This run uses the IHP SG13G2 PDK with a modified .lib file. The gates' delay, capacitance and power values were changed, so the results differ from those of the original IHP SG13G2. The other PDK files (.lef, .gds, wire RC) are unchanged.

$ cat src/rtl/pass_pkg.sv
// Purpose : shared defaults and FSM encoding for the password character feeder.
// Latency : n/a (types and constants only).
// Backpressure : n/a.
package pass_pkg;

  localparam int         MAX_LEN_DEFAULT   = 16;
  localparam logic [7:0] TERM_CHAR_DEFAULT = 8'h0D;

  // Count, read index and length share this width; it holds 0..16 without wrapping.
  localparam int IDX_W = 5;

  typedef enum logic [1:0] {
    ST_COLLECT = 2'd0,
    ST_DRAIN   = 2'd1,
    ST_DONE    = 2'd2,
    ST_DISCARD = 2'd3
  } state_e;

endpackage

$ cat src/rtl/char_buf.sv
// Purpose : DEPTH x 8 character store, one synchronous write port, one combinational read port.
// Latency : write lands on the clock edge; read data follows rd_idx in the same cycle.
// Backpressure : none; the owner only writes and reads legal indices.
// Ports   : clock; wr_en/wr_idx/wr_data write port; rd_idx/rd_data read port.
module char_buf #(
  parameter int DEPTH = 16,
  parameter int AW    = 4
) (
  input  logic          clock,
  input  logic          wr_en,
  input  logic [AW-1:0] wr_idx,
  input  logic [7:0]    wr_data,
  input  logic [AW-1:0] rd_idx,
  output logic [7:0]    rd_data
);

  // Data storage carries no reset: stale bytes are never read before being rewritten.
  logic [7:0] mem_q [DEPTH];

  always_ff @(posedge clock) begin
    if (wr_en) begin
      mem_q[wr_idx] <= wr_data;
    end
  end

  assign rd_data = mem_q[rd_idx];

endmodule

$ cat src/rtl/pass_char_feeder.sv
// Purpose : buffers one password (up to MAX_LEN chars, terminated by TERM_CHAR) and replays it to a checker.
// Latency : first character is offered one cycle after the terminator handshake.
// Backpressure : in_ready drops while replaying; replay advances only when out_ready=1.
// Ports   : clock/reset (sync, active-low); in_valid/in_data/in_ready upstream;
//           out_ready/en/data_out/last downstream; done/length per-password status; overflow pulse.
module pass_char_feeder
  import pass_pkg::*;
#(
  parameter int         MAX_LEN   = MAX_LEN_DEFAULT,  // must not exceed 16
  parameter logic [7:0] TERM_CHAR = TERM_CHAR_DEFAULT
) (
  input  logic             clock,
  input  logic             reset,
  input  logic             in_valid,
  input  logic [7:0]       in_data,
  output logic             in_ready,
  input  logic             out_ready,
  output logic             en,
  output logic [7:0]       data_out,
  output logic             last,
  output logic             done,
  output logic [IDX_W-1:0] length,
  output logic             overflow
);

  localparam int               BUF_AW  = (MAX_LEN > 1) ? $clog2(MAX_LEN) : 1;
  localparam logic [IDX_W-1:0] MAX_CNT = IDX_W'(MAX_LEN);

  state_e           state_q, state_d;
  logic [IDX_W-1:0] count_q, count_d;
  logic [IDX_W-1:0] rd_idx_q, rd_idx_d;
  logic [IDX_W-1:0] len_q, len_d;
  logic             ovf_q, ovf_d;
  logic             wr_en;
  logic             is_term;
  logic [7:0]       rd_data;

  assign is_term = (in_data == TERM_CHAR);

  always_comb begin
    state_d  = state_q;
    count_d  = count_q;
    rd_idx_d = rd_idx_q;
    len_d    = len_q;
    ovf_d    = 1'b0;
    wr_en    = 1'b0;
    in_ready = 1'b0;
    en       = 1'b0;
    last     = 1'b0;
    done     = 1'b0;

    case (state_q)
      ST_COLLECT: begin
        in_ready = 1'b1;
        if (in_valid) begin
          if (is_term) begin
            len_d   = count_q;
            // An empty password skips the replay entirely.
            state_d = (count_q != '0) ? ST_DRAIN : ST_DONE;
          end else if (count_q == MAX_CNT) begin
            ovf_d   = 1'b1;
            count_d = '0;
            state_d = ST_DISCARD;
          end else begin
            wr_en   = 1'b1;
            count_d = count_q + IDX_W'(1);
          end
        end
      end

      ST_DISCARD: begin
        in_ready = 1'b1;
        if (in_valid && is_term) begin
          state_d = ST_COLLECT;
        end
      end

      ST_DRAIN: begin
        en = out_ready;
        if (out_ready) begin
          if (rd_idx_q == len_q - IDX_W'(1)) begin
            last    = 1'b1;
            state_d = ST_DONE;
          end else begin
            rd_idx_d = rd_idx_q + IDX_W'(1);
          end
        end
      end

      ST_DONE: begin
        done     = 1'b1;
        count_d  = '0;
        rd_idx_d = '0;
        state_d  = ST_COLLECT;
      end

      default: state_d = ST_COLLECT;
    endcase
  end

  always_ff @(posedge clock) begin
    if (!reset) begin
      state_q  <= ST_COLLECT;
      count_q  <= '0;
      rd_idx_q <= '0;
      len_q    <= '0;
      ovf_q    <= 1'b0;
    end else begin
      state_q  <= state_d;
      count_q  <= count_d;
      rd_idx_q <= rd_idx_d;
      len_q    <= len_d;
      ovf_q    <= ovf_d;
    end
  end

  char_buf #(
    .DEPTH (MAX_LEN),
    .AW    (BUF_AW)
  ) u_char_buf (
    .clock   (clock),
    .wr_en   (wr_en),
    .wr_idx  (count_q[BUF_AW-1:0]),
    .wr_data (in_data),
    .rd_idx  (rd_idx_q[BUF_AW-1:0]),
    .rd_data (rd_data)
  );

  assign data_out = en ? rd_data : 8'h00;
  assign length   = len_q;
  assign overflow = ovf_q;

endmodule

$ cat config.mk
export PLATFORM = ihp-sg13g2
export DESIGN_NAME = pass_char_feeder
export DESIGN_NICKNAME = d
export VERILOG_FILES = /design/src/rtl/pass_pkg.sv /design/src/rtl/char_buf.sv /design/src/rtl/pass_char_feeder.sv
export SDC_FILE = /design/constraint.sdc
export NUM_CORES = 1
export LEC_CHECK = 0
export BUFFER_PORTS_ARGS = -buffer_cell sg13g2_buf_2
export CORE_MARGIN = 20
export CORE_UTILIZATION = 60
export CTS_CLUSTER_DIAMETER = 60
export DETAILED_ROUTE_END_ITERATION = 8
export LIB_FILES = /design/modified/sg13g2_stdcell_typ_1p20V_25C.lib
export PLACE_DENSITY = 0.83
export SYNTH_ARGS = -nofsm -noshare
export SYNTH_HDL_FRONTEND = slang
export SYNTH_HIERARCHICAL = 1
export SYNTH_SLANG_ARGS = --single-unit
$ cat constraint.sdc
create_clock -name clock -period 2.6 [get_ports clock]
set_input_delay 0.39 -clock clock [delete_from_list [all_inputs] [get_ports clock]]
set_output_delay 0.39 -clock clock [all_outputs]
set_load 0.05 [all_outputs]
$ cat ihp-sg13g2_excerpts/config.mk
# Excerpt of ihp-sg13g2/config.mk
# The design's config.mk overrides what is set with ?=.
export DONT_USE_CELLS += \
sg13g2_lgcp_1 \
sg13g2_sighold \
sg13g2_slgcp_1 \
sg13g2_dfrbp_2
export CORE_MARGIN ?= 17.5
export PLACE_DENSITY ?= 0.65
export MIN_ROUTING_LAYER    ?= Metal2
export MAX_ROUTING_LAYER    ?= Metal5
$ cat ihp-sg13g2_excerpts/tech.lef
# Excerpt of ihp-sg13g2/lef/sg13g2_tech.lef
LAYER Metal1
  TYPE ROUTING ;
  DIRECTION HORIZONTAL ;
  PITCH 0.42 ;
  WIDTH 0.16 ;
END Metal1
LAYER Metal2
  TYPE ROUTING ;
  DIRECTION VERTICAL ;
  PITCH 0.48 ;
  WIDTH 0.20 ;
END Metal2
LAYER Metal3
  TYPE ROUTING ;
  DIRECTION HORIZONTAL ;
  PITCH 0.42 ;
  WIDTH 0.20 ;
END Metal3
LAYER Metal4
  TYPE ROUTING ;
  DIRECTION VERTICAL ;
  PITCH 0.48 ;
  WIDTH 0.20 ;
END Metal4
LAYER Metal5
  TYPE ROUTING ;
  DIRECTION HORIZONTAL ;
  PITCH 0.42 ;
  WIDTH 0.20 ;
END Metal5
# Excerpt of ihp-sg13g2/lef/sg13g2_stdcell.lef
SITE CoreSite
  CLASS CORE ;
  SIZE 0.48 BY 3.78 ;
END CoreSite
$ cat ihp-sg13g2_excerpts/setRC.tcl
# Excerpt of ihp-sg13g2/setRC.tcl
# kohm/um and pF/um, for estimates until the routed wires are extracted.
set_layer_rc -layer Metal2 -resistance 2.53519E-03 -capacitance 1.69121E-04
set_layer_rc -layer Metal3 -resistance 1.54329E-03 -capacitance 1.82832E-04
set_layer_rc -layer Metal4 -resistance 6.31424E-04 -capacitance 1.66454E-04
set_layer_rc -layer Metal5 -resistance 6.84051E-04 -capacitance 8.57431E-05
set_wire_rc -signal -resistance 2.07259E-03 -capacitance 1.73072E-04
set_wire_rc -clock -resistance 2.48603E-03 -capacitance 1.44812E-04
$ cat ihp-sg13g2_excerpts/modified/cells.lib
/* Modified .lib (not the original IHP SG13G2 values) */
/* An excerpt, not the whole library; the values are the modified ones that the flow read. Cells:
   for some kinds of gate, the type with the most total area after synthesis (run 1). It also covers
   part of the worst setup path after synthesis (run 1). Some of that path's arcs have their delay
   table, with only the index points near the path's slews and loads. Where several tables fit an
   arc's edges, the slowest sets its delay; tables that set no delay on this path are left out. The
   other tables are samples, cut to their first index points. Everything else is left out. */
/* /design/modified/sg13g2_stdcell_typ_1p20V_25C.lib (modified) */
library (sg13g2_stdcell_typ_1p20V_25C) {
  delay_model : table_lookup;
  capacitive_load_unit (1,pf);
  leakage_power_unit : "1pW";
  time_unit : "1ns";
  voltage_unit : "1V";
  nom_voltage : 1.2;
  power_lut_template (POWER_7x7ds1) {
    variable_1 : input_transition_time;
    variable_2 : total_output_net_capacitance;
  }
  lu_table_template (TIMING_DELAY_7x7ds1) {
    variable_1 : input_net_transition;
    variable_2 : total_output_net_capacitance;
  }
  power_lut_template (passive_POWER_7x1ds1) {
    variable_1 : input_transition_time;
  }
  cell (sg13g2_a22oi_1) {
    area : 10.8486;
    cell_leakage_power : 70.8212;
    pin (Y) {
      direction : "output";
      function : "!((A1*A2)+(B1*B2))";
      timing () {
        related_pin : "A1";
        timing_sense : negative_unate;
        timing_type : combinational;
        cell_rise (TIMING_DELAY_7x7ds1) {
          index_1 ("0.0186, 0.0966");
          index_2 ("0.001, 0.0234, 0.039");
          values ( \
            "0.0356897, 0.122463, 0.181989", \
            "0.0541385, 0.144445, 0.204217" \
          );
        }
      }
    }
    pin (A1) {
      direction : "input";
      capacitance : 0.0026691;
    }
    pin (A2) {
      direction : "input";
      capacitance : 0.00266229;
    }
    pin (B1) {
      direction : "input";
      capacitance : 0.00261257;
    }
    pin (B2) {
      direction : "input";
      capacitance : 0.00259324;
    }
  }
  cell (sg13g2_and2_1) {
    area : 9.072;
    cell_leakage_power : 112.84;
    pin (X) {
      direction : "output";
      function : "(A*B)";
      timing () {
        related_pin : "A";
        timing_sense : positive_unate;
        timing_type : combinational;
        cell_rise (TIMING_DELAY_7x7ds1) {
          index_1 ("0.0186, 0.0966, 0.174");
          index_2 ("0.001, 0.0234, 0.039");
          values ( \
            "0.0483972, 0.0986099, 0.130513", \
            "0.0718957, 0.122819, 0.154667", \
            "0.087316, 0.138842, 0.170855" \
          );
        }
      }
    }
    pin (A) {
      direction : "input";
      capacitance : 0.00185607;
    }
    pin (B) {
      direction : "input";
      capacitance : 0.00185137;
    }
  }
  cell (sg13g2_buf_8) {
    area : 23.5872;
    cell_leakage_power : 547.225;
    pin (X) {
      direction : "output";
      function : "A";
      timing () {
        related_pin : "A";
        timing_sense : positive_unate;
        timing_type : combinational;
        cell_rise (TIMING_DELAY_7x7ds1) {
          index_1 ("0.0186, 0.0966");
          index_2 ("0.001, 0.1872");
          values ( \
            "0.0419028, 0.0965332", \
            "0.0702589, 0.125771" \
          );
        }
      }
      internal_power () {
        related_pin : "A";
        rise_power (POWER_7x7ds1) {
          index_1 ("0.0186, 0.0966");
          index_2 ("0.001, 0.1872");
          values ( \
            "0.0317392, 0.0353691", \
            "0.0311139, 0.0336257" \
          );
        }
      }
    }
    pin (A) {
      direction : "input";
      capacitance : 0.00796618;
    }
  }
  cell (sg13g2_dfrbpq_1) {
    area : 48.9888;
    cell_leakage_power : 551.357;
    pin (Q) {
      direction : "output";
      function : "IQ";
      timing () {
        related_pin : "CLK";
        timing_sense : non_unate;
        timing_type : rising_edge;
        cell_rise (TIMING_DELAY_7x7ds1) {
          index_1 ("0.0186, 0.0966");
          index_2 ("0.039, 0.0648, 0.108");
          values ( \
            "0.225141, 0.286231, 0.387841", \
            "0.257664, 0.318449, 0.420127" \
          );
        }
      }
    }
    pin (CLK) {
      direction : "input";
      capacitance : 0.00218805;
      internal_power () {
        rise_power (passive_POWER_7x1ds1) {
          index_1 ("0.0186, 0.0966, 0.174");
          values ( \
            "0.00994212, 0.00959445, 0.00961821" \
          );
        }
      }
    }
    pin (D) {
      direction : "input";
      capacitance : 0.0011215;
    }
    pin (RESET_B) {
      direction : "input";
      capacitance : 0.00401846;
    }
    ff (IQ,IQN) {
      clear : "RESET_B'";
      clocked_on : "CLK";
      next_state : "D";
    }
  }
  cell (sg13g2_inv_1) {
    area : 5.4432;
    cell_leakage_power : 61.1131;
    pin (Y) {
      direction : "output";
      function : "!(A)";
      timing () {
        related_pin : "A";
        timing_sense : negative_unate;
        timing_type : combinational;
        cell_rise (TIMING_DELAY_7x7ds1) {
          index_1 ("0.0186, 0.0966");
          index_2 ("0.001, 0.0234");
          values ( \
            "0.0150122, 0.0619747", \
            "0.0290784, 0.0929867" \
          );
        }
      }
    }
    pin (A) {
      direction : "input";
      capacitance : 0.00223661;
    }
  }
  cell (sg13g2_mux2_1) {
    area : 18.144;
    cell_leakage_power : 128.096;
    pin (X) {
      direction : "output";
      function : "(!S*A0)+(S*A1)";
      timing () {
        related_pin : "S";
        timing_sense : negative_unate;
        timing_type : combinational;
        when : "(A0 * !A1)";
        cell_fall (TIMING_DELAY_7x7ds1) {
          index_1 ("0.0186, 0.0966, 0.174");
          index_2 ("0.001, 0.0234");
          values ( \
            "0.0817781, 0.120764", \
            "0.101475, 0.140418", \
            "0.114027, 0.1529" \
          );
        }
      }
      internal_power () {
        related_pin : "S";
        rise_power (POWER_7x7ds1) {
          index_1 ("0.0186, 0.0966");
          index_2 ("0.001, 0.0234, 0.039");
          values ( \
            "0.00880447, 0.00917365, 0.00920032", \
            "0.00871587, 0.00906633, 0.00912298" \
          );
        }
      }
    }
    pin (A0) {
      direction : "input";
      capacitance : 0.00280836;
    }
    pin (A1) {
      direction : "input";
      capacitance : 0.00291346;
    }
    pin (S) {
      direction : "input";
      capacitance : 0.00510081;
    }
  }
  cell (sg13g2_nand2_1) {
    area : 7.2576;
    cell_leakage_power : 67.4338;
    pin (Y) {
      direction : "output";
      function : "!(A*B)";
      timing () {
        related_pin : "A";
        timing_sense : negative_unate;
        timing_type : combinational;
        cell_fall (TIMING_DELAY_7x7ds1) {
          index_1 ("0.0186, 0.0966, 0.174");
          index_2 ("0.001, 0.0234, 0.039");
          values ( \
            "0.0202, 0.0831751, 0.125882", \
            "0.0354639, 0.110951, 0.154219", \
            "0.0440677, 0.134803, 0.181027" \
          );
        }
      }
    }
    pin (A) {
      direction : "input";
      capacitance : 0.00268391;
    }
    pin (B) {
      direction : "input";
      capacitance : 0.00276965;
    }
  }
  cell (sg13g2_nor2_1) {
    area : 7.2576;
    cell_leakage_power : 87.0697;
    pin (Y) {
      direction : "output";
      function : "!(A+B)";
      timing () {
        related_pin : "B";
        timing_sense : negative_unate;
        timing_type : combinational;
        cell_rise (TIMING_DELAY_7x7ds1) {
          index_1 ("0.0186, 0.0966");
          index_2 ("0.039, 0.0648");
          values ( \
            "0.208961, 0.329008", \
            "0.237639, 0.358148" \
          );
        }
      }
    }
    pin (A) {
      direction : "input";
      capacitance : 0.00200685;
    }
    pin (B) {
      direction : "input";
      capacitance : 0.00192658;
    }
  }
  cell (sg13g2_o21ai_1) {
    area : 9.072;
    cell_leakage_power : 130.439;
    pin (Y) {
      direction : "output";
      function : "!((A1+A2)*B1)";
      timing () {
        related_pin : "A1";
        timing_sense : negative_unate;
        timing_type : combinational;
        cell_rise (TIMING_DELAY_7x7ds1) {
          index_1 ("0.0186, 0.0966, 0.174");
          index_2 ("0.001, 0.0234");
          values ( \
            "0.0641678, 0.214682", \
            "0.0915344, 0.245791", \
            "0.109329, 0.272414" \
          );
        }
      }
    }
    pin (A1) {
      direction : "input";
      capacitance : 0.00222522;
    }
    pin (A2) {
      direction : "input";
      capacitance : 0.0022048;
    }
    pin (B1) {
      direction : "input";
      capacitance : 0.00211836;
    }
  }
  cell (sg13g2_or3_1) {
    area : 12.7008;
    cell_leakage_power : 62.1807;
    pin (X) {
      direction : "output";
      function : "(A+B+C)";
      timing () {
        related_pin : "A";
        timing_sense : positive_unate;
        timing_type : combinational;
        cell_rise (TIMING_DELAY_7x7ds1) {
          index_1 ("0.0186, 0.0966");
          index_2 ("0.001, 0.0234, 0.039");
          values ( \
            "0.0413161, 0.0846061, 0.11258", \
            "0.0674829, 0.111025, 0.138974" \
          );
        }
      }
    }
    pin (A) {
      direction : "input";
      capacitance : 0.00215321;
    }
    pin (B) {
      direction : "input";
      capacitance : 0.00209793;
    }
    pin (C) {
      direction : "input";
      capacitance : 0.00199456;
    }
  }
  cell (sg13g2_tiehi) {
    area : 7.2576;
    cell_leakage_power : 59.8081;
    pin (L_HI) {
      direction : "output";
      function : "1";
    }
  }
  cell (sg13g2_xnor2_1) {
    area : 14.5152;
    cell_leakage_power : 149.971;
    pin (Y) {
      direction : "output";
      function : "!(A^B)";
      timing () {
        related_pin : "B";
        timing_sense : positive_unate;
        timing_type : combinational;
        when : "A";
        cell_rise (TIMING_DELAY_7x7ds1) {
          index_1 ("0.174, 0.3294");
          index_2 ("0.001, 0.0234");
          values ( \
            "0.092476, 0.145087", \
            "0.115393, 0.169902" \
          );
        }
      }
    }
    pin (A) {
      direction : "input";
      capacitance : 0.00387904;
    }
    pin (B) {
      direction : "input";
      capacitance : 0.00351093;
    }
  }
}
# results with the modified .lib
The excerpt's cells in the synthesized netlist (run 1)
Instances and area: dfrbpq_1 (number 146, area of all instances 7152.4 um^2); mux2_1 (number 130, area of all instances 2358.7 um^2); buf_8 (number 9, area of all instances 212.3 um^2); a22oi_1 (number 17, area of all instances 184.4 um^2); nand2_1 (number 25, area of all instances 181.4 um^2); nor2_1 (number 25, area of all instances 181.4 um^2); and2_1 (number 13, area of all instances 117.9 um^2); xnor2_1 (number 7, area of all instances 101.6 um^2); o21ai_1 (number 11, area of all instances 99.8 um^2); or3_1 (number 4, area of all instances 50.8 um^2); inv_1 (number 9, area of all instances 49.0 um^2); tiehi (number 2, area of all instances 14.5 um^2); types not in the excerpt (18) (number 133, area of all instances 2248.0 um^2); total (number 531, area of all instances 12952.4 um^2).

Slew, load and delay along the worst setup path after synthesis (run 1)
OpenSTA, ideal clock, no wires.

Path type: flip-flop to output port. Launch clock arrival: 0.0000 ns.

Arc by arc: dfrbpq_1 (pins CLK->Q, edges rise->rise, slew at the input 0.0000 ns, load capacitance 0.0622 pF, cell delay 0.2724 ns); xnor2_1 (pins B->Y, edges rise->rise, slew at the input 0.2198 ns, load capacitance 0.0078 pF, cell delay 0.1155 ns); mux2_1 (pins S->X, edges rise->fall, slew at the input 0.0946 ns, load capacitance 0.0022 pF, cell delay 0.1030 ns); o21ai_1 (pins A1->Y, edges fall->rise, slew at the input 0.0198 ns, load capacitance 0.0076 pF, cell delay 0.1091 ns); nand2_1 (pins A->Y, edges rise->fall, slew at the input 0.1066 ns, load capacitance 0.0040 pF, cell delay 0.0468 ns); nor2_1 (pins B->Y, edges fall->rise, slew at the input 0.0341 ns, load capacitance 0.0500 pF, cell delay 0.2659 ns).

Arrival time: 0.9126 ns. Data required time: 2.2100 ns. Path slack: 1.2974 ns.

# results with the modified .lib
==> run summary, run 1 <==
Fmax achieved -> 545 MHz
Slew @ Worst Pin -> 0.748 ns
hold endpoint -> u_char_buf/mem_q[2][1]$_DFFE_PP_
area share of the largest cell type after synthesis -> 55.2%
number of nets in the layout -> 756
RSZ-0062 raised after global routing -> false
vias in the first global route -> 4946
post-layout min period -> 1.83 ns
I/O pin cnt -> 30
Slew Viols, Final -> 0
Vert. Die Dim -> 187 um
largest family of logic cells by synthesized area -> multiplexers
via count -> 4566
Remaining DRCs -> 0
wire per inst -> 29.5 um
total congestion overflow -> 0
tap cells -> 0
Non-Filler Instances -> 756
min-delay src -> u_char_buf/mem_q[2][1]$_DFFE_PP_
Setup CP Type -> reg2out
Clock Tree Buf Depth -> 3
Worst Path Max Fanout -> 8
gr usage total -> 8.94%
cell count of the worst reg-to-reg path -> 7
Setup TNS -> 0 ns
Detail Route Antenna Nets -> 0
cts bufs inserted -> 49
Startpoint Class -> flip-flop
critical path arrival -> 1.44 ns
worst skew pair latency -> 0.26 ns
CTS tree -> built
Metal3 wire length -> 9460 um
DP Wirelength -> 15600 um
Syn Area/Cell -> 24.4 um2
top_reg_cell synth -> dfrbpq_1
CP Data Required Time -> 2.21 ns
Final period util -> 70.6%
hold crit path type -> reg2reg
DP Area -> 0.0139 mm2
Pwr Density -> 359 mW/mm2
Worst Skew -> 0.00870 ns
die area -> 0.0349 mm2
design area -> 0.0155 mm2
failing checks -> max-fanout violations
Ys Warns -> 4
Sinks on Clock Net -> 146
largest cells by area after synthesis -> dfrbpq_1 55%, mux2_1 18%, mux4_1 9.4%
post-synthesis simple-gate area fraction -> 7.77%
status -> complete, but fails checks
core area -> 0.0210 mm2
clk slew on worst S/H paths -> 0.02 ns
# setup viols final -> 0
XOR/XNOR Fraction of Synth Area -> 0.784%
dpl cells -> 693
hold_buf cts -> 0
Final Hold Fails -> 0
Rel. slew slack -> 70.2%
Pre-antenna DRT Iters -> 4
post-cts sizing count -> 0
Worst R2R Setup Slack -> 1.16 ns
port buffer count -> 29
most common cell in the synthesized netlist -> dfrbpq_1
synth cell count leaders -> 146 x dfrbpq_1, 130 x mux2_1, 32 x mux4_1
final WL -> 22300 um
Mapped Area -> 0.0130 mm2
Hold Worst Slack -> 0.234 ns
multiplexer share of the synthesized area -> 27.6%
CP Capture Type -> primary output
initial antenna violation count -> 0
H-tree Lvls -> 5
total power -> 5.56 mW
largest net degree at the start of global routing -> 17
max-fanout violation count -> 1
Leak -> 439 nW
Netlist cell types -> 30
Max rail drop VDD -> 6.47 mV
post-CTS setup buffers -> 0
fillers -> 831
drt first-iter violations -> 246
post-synthesis sequential area ratio -> 55.2%
DRT Metal2 WL -> 12300 um
first-pass GRT wire length -> 34800 um
Worst Hold Depth -> 1
Worst R2R End -> u_char_buf/mem_q[4][7]$_DFFE_PP_
num rows -> 38
fraction of layout cells with a size suffix above 1 -> 11.1%
max_cap viols -> 0
Synth Register Bits -> 146
Metal4 routed wirelength -> 549 um
gp weighted congestion -> 0.477
cell taking the most area after synthesis -> dfrbpq_1
die width -> 187 um
cells after synthesis -> 531
DR vias/cell -> 6.04
ANT cells -> 0
P&R area growth vs syn -> 19.7%
Starting Density -> 61.6%
Clock Tree Root -> buf_8
Worst R2R Start -> count_q[3]$_SDFFE_PN0P_
top sig layer -> Metal4
post-synthesis compound-gate area fraction -> 3.37%
## stage by stage
step                      setup slack (ns)  util (%)
final                                0.765      73.7
after global routing                 0.667      73.7
after CTS                            0.750      73.7
after detailed placement             0.921      66.2
after global placement               0.941      66.2
after floorplan                       1.30         -
## state kept, by name (all words and copies together), names as in the netlist
signal,flops
u_char_buf/mem_q,128
count_q,5
length,5
rd_idx_q,5
state_q,2
overflow,1
## cells in the final DEF (no fill, tap or decap), drive strengths merged, types with 4 or more instances in the layout
master	count
a21oi	14
a22oi	17
and2	13
buf	115
dfrbpq	146
inv	24
mux2	130
mux4	32
nand2	26
nand2b	9
nand3	6
nand4	7
nor2	25
nor2b	6
nor3	9
o21ai	11
or3	4
tiehi	146
xnor2	7
## power breakdown
part | switching, mW | internal (mW) | total (mW)
registers | 0.0597 | 2.94 | 3.00
clock network | 0.712 | 1.57 | 2.29
logic | 0.118 | 0.156 | 0.274
## kinds of logic after synthesis
family | after synthesis
compound gates | 44
flops | 146
xor+xnor | 7
buf+inv | 58
simple gates | 112
other cells | 2
mux | 162
## how the worst max path moves through the flow
stage                                        to                      from  depth (start not counted)  slack, ns
2_1_floorplan                              last    length[2]$_SDFFE_PN0P_                          5       1.30
3_3_place_gp   u_char_buf/mem_q[4][4]$_DFFE_PP_                in_data[3]                          8       0.94
3_5_place_dp   u_char_buf/mem_q[4][5]$_DFFE_PP_                in_data[3]                          8       0.92
4_1_cts                             data_out[1]  rd_idx_q[2]$_SDFFE_PN0P_                          7       0.75
5_1_grt                             data_out[1]  rd_idx_q[2]$_SDFFE_PN0P_                          7       0.67
6_report                            data_out[0]  rd_idx_q[2]$_SDFFE_PN0P_                          7       0.77
## final cells by class
type,count,area (um2),share of cell area [%]
clock buffers,49,1500,9.70
inverters,10,56.2,0.363
flip-flops and latches,146,7150,46.1
clock inverters,14,76.2,0.492
tie cells,146,1060,6.83
multi-input cells,325,5120,33.0
repair buffers,66,532,3.43
## worst max-delay path, stage by stage, from the launching register on
cell and delay (ns):
dfrbpq_1 0.29, buf_1 0.17, buf_1 0.28, mux4_1 0.18
a22oi_1 0.06, nand2_1 0.06, and2_1 0.05, buf_2 0.10
## per-layer routing
| metal | vias up | track usage (%) |
|---|---|---|
| Metal4 | 0 | 0.0520 |
| Metal3 | 100 | 14.1 |
| Metal5 | - | 0 |
| Metal2 | 2102 | 22.5 |
| Metal1 | 2364 | - |
(Power assumes the default switching activity.)
==> inputs of run 2 (changes only) <==
==> constraint.sdc (replaced) <==
create_clock -name clock -period 1.75 [get_ports clock]
set_input_delay 0.2625 -clock clock [delete_from_list [all_inputs] [get_ports clock]]
set_output_delay 0.2625 -clock clock [all_outputs]
set_load 0.05 [all_outputs]
# results with the modified .lib
==> run 2 against run 1 <==
Net effect:
- the flow still finishes with violations (max-fanout violations)
- highest routed layer unchanged
- clock-buffer cell count unchanged
- total power increased by 48%
- critical path type unchanged
- via count increased by 0.61%
- combinational power increased by 47%
- clock skew decreased by 0.0033 ns
- first-iteration DRC count increased by 0.81%
- largest power group unchanged
- clock power increased by 48%
- final cell count increased by 0.53%
- utilization increased by 0.18 points
- design area increased by 0.25%
==> run summary, run 2 (same netlist as run 1, synthesis figures left out) <==
max FFs per register -> 128
ANT cells -> 0
critical path arrival -> 1.29 ns
H-tree Lvls -> 5
Hold Worst Slack -> 0.134 ns
post-layout min period -> 1.55 ns
Clock Tree Root -> buf_8
post-cts sizing count -> 0
initial antenna violation count -> 0
Worst Hold Depth -> 3
max_cap viols -> 0
DR vias/cell -> 6.04
cell count of the worst reg-to-reg path -> 6
largest net degree at the start of global routing -> 17
Starting Density -> 61.6%
fraction of layout cells with a size suffix above 1 -> 11.3%
die width -> 187 um
clock power share -> 41.0%
switching power -> 1.30 mW
CP Capture Type -> primary output
Layout Utilization -> 73.9%
Sinks on Clock Net -> 146
tap cells -> 0
cts bufs inserted -> 49
Setup CP Type -> reg2out
gr usage total -> 8.65%
Detail Route Antenna Nets -> 0
max-fanout violation count -> 1
Non-Filler Instances -> 760
sw frac -> 15.8%
Clock Tree Buf Depth -> 3
dpl cells -> 697
CP Data Required Time -> 1.49 ns
via count -> 4594
Rel. slew slack -> 77.1%
hold crit path type -> in2reg
Remaining DRCs -> 0
Pwr Density -> 531 mW/mm2
combinational group share of total power -> 4.9%
P&R area growth vs syn -> 20.0%
# setup viols final -> 0
gp weighted congestion -> 0.477
vias in the first global route -> 4919
Fmax achieved -> 643 MHz
final WL -> 22000 um
I/O pin cnt -> 30
post-CTS setup buffers -> 0
worst skew pair latency -> 0.25 ns
Top reg by flops -> u_char_buf/mem_q
Setup TNS -> 0 ns
Slew Viols, Final -> 0
Worst Skew -> 0.00542 ns
number of nets in the layout -> 760
drt first-iter violations -> 248
DP Wirelength -> 15600 um
port buffer count -> 29
Final period util -> 88.8%
failing checks -> max-fanout violations
Vert. Die Dim -> 187 um
hold_buf cts -> 0
total congestion overflow -> 0
Final Hold Fails -> 0
Startpoint Class -> flip-flop
clk slew on worst S/H paths -> 0.02 ns
CTS tree -> built
Leak -> 445 nW
first-pass GRT wire length -> 34000 um
num rows -> 38
Pre-antenna DRT Iters -> 4
Slew @ Worst Pin -> 0.573 ns
Sequential Power Share -> 54.1%
Max rail drop VDD -> 4.24 mV
most frequent cells in the layout -> 146 x dfrbpq_1, 146 x tiehi, 130 x mux2_1, 39 x buf_1, 33 x buf_8
internal cell power -> 6.94 mW
Worst Path Max Fanout -> 6
wire per inst -> 29.0 um
die area -> 0.0349 mm2
core area -> 0.0210 mm2
RSZ-0062 raised after global routing -> false
status -> complete, but fails checks
==> run 2: changes by cell type in the layout (fill, tap and decap cells not counted), sizes merged <==
| cell | previous run | this run |
|---|---|---|
| buf | 115 | 119 |
==> run 2: per-stage QoR <==
step	instance area [um2]	total power, mW	worst slack, ns
4_1_cts	15500	8.27	0.157
3_3_place_gp	14000	4.84	0.299
5_1_grt	15500	8.48	0.105
3_5_place_dp	14000	4.87	0.287
2_1_floorplan	14000	4.76	0.575
6_report	15500	8.25	0.195
==> run 2: critical path: stages, from the launching register on <==
cell      delay [ns]
dfrbpq_1        0.27
buf_1           0.18
buf_2           0.15
mux4_1          0.15
a22oi_1         0.07
nand2_1         0.05
and2_1          0.06
buf_2           0.10
==> run 2: final cells by class <==
| cell class | instances | area, um2 |
|---|---|---|
| Clock inverter | 14 | 76.2 |
| Timing Repair Buffer | 70 | 570 |
| Multi-Input combinational cell | 325 | 5120 |
| Inverter | 10 | 56.2 |
| Clock buffer | 49 | 1500 |
| Fill cell | 782 | 5490 |
| Tie cell | 146 | 1060 |
| Sequential cell | 146 | 7150 |
==> run 2: worst paths after layout <==
path	from	to	slack, ns
max	rd_idx_q[2]$_SDFFE_PN0P_	data_out[0]	0.20
min	reset	state_q[0]$_SDFFE_PN0P_	0.13
max reg2reg	state_q[0]$_SDFFE_PN0P_	u_char_buf/mem_q[14][1]$_DFFE_PP_	0.46
min reg2reg	u_char_buf/mem_q[13][7]$_DFFE_PP_	u_char_buf/mem_q[13][7]$_DFFE_PP_	0.24
==> run 2: metal layers <==
metal | up-vias | GRT usage [%] | wire [um]
Metal1 | 2363 | - | -
Metal4 | 0 | 0 | 691
Metal2 | 2134 | 22.2 | 11900
Metal3 | 97 | 13.4 | 9410
Metal5 | - | 0 | 0
==> run 2: power groups by stage <==
stage | Clock (mW) | Combinational, mW | Sequential [mW]
5_1_grt | 3.56 | 0.442 | 4.48
2_1_floorplan | 0 | 0.319 | 4.44
6_report | 3.38 | 0.404 | 4.46
3_3_place_gp | 0 | 0.376 | 4.47
4_1_cts | 3.41 | 0.398 | 4.46
3_5_place_dp | 0 | 0.388 | 4.48
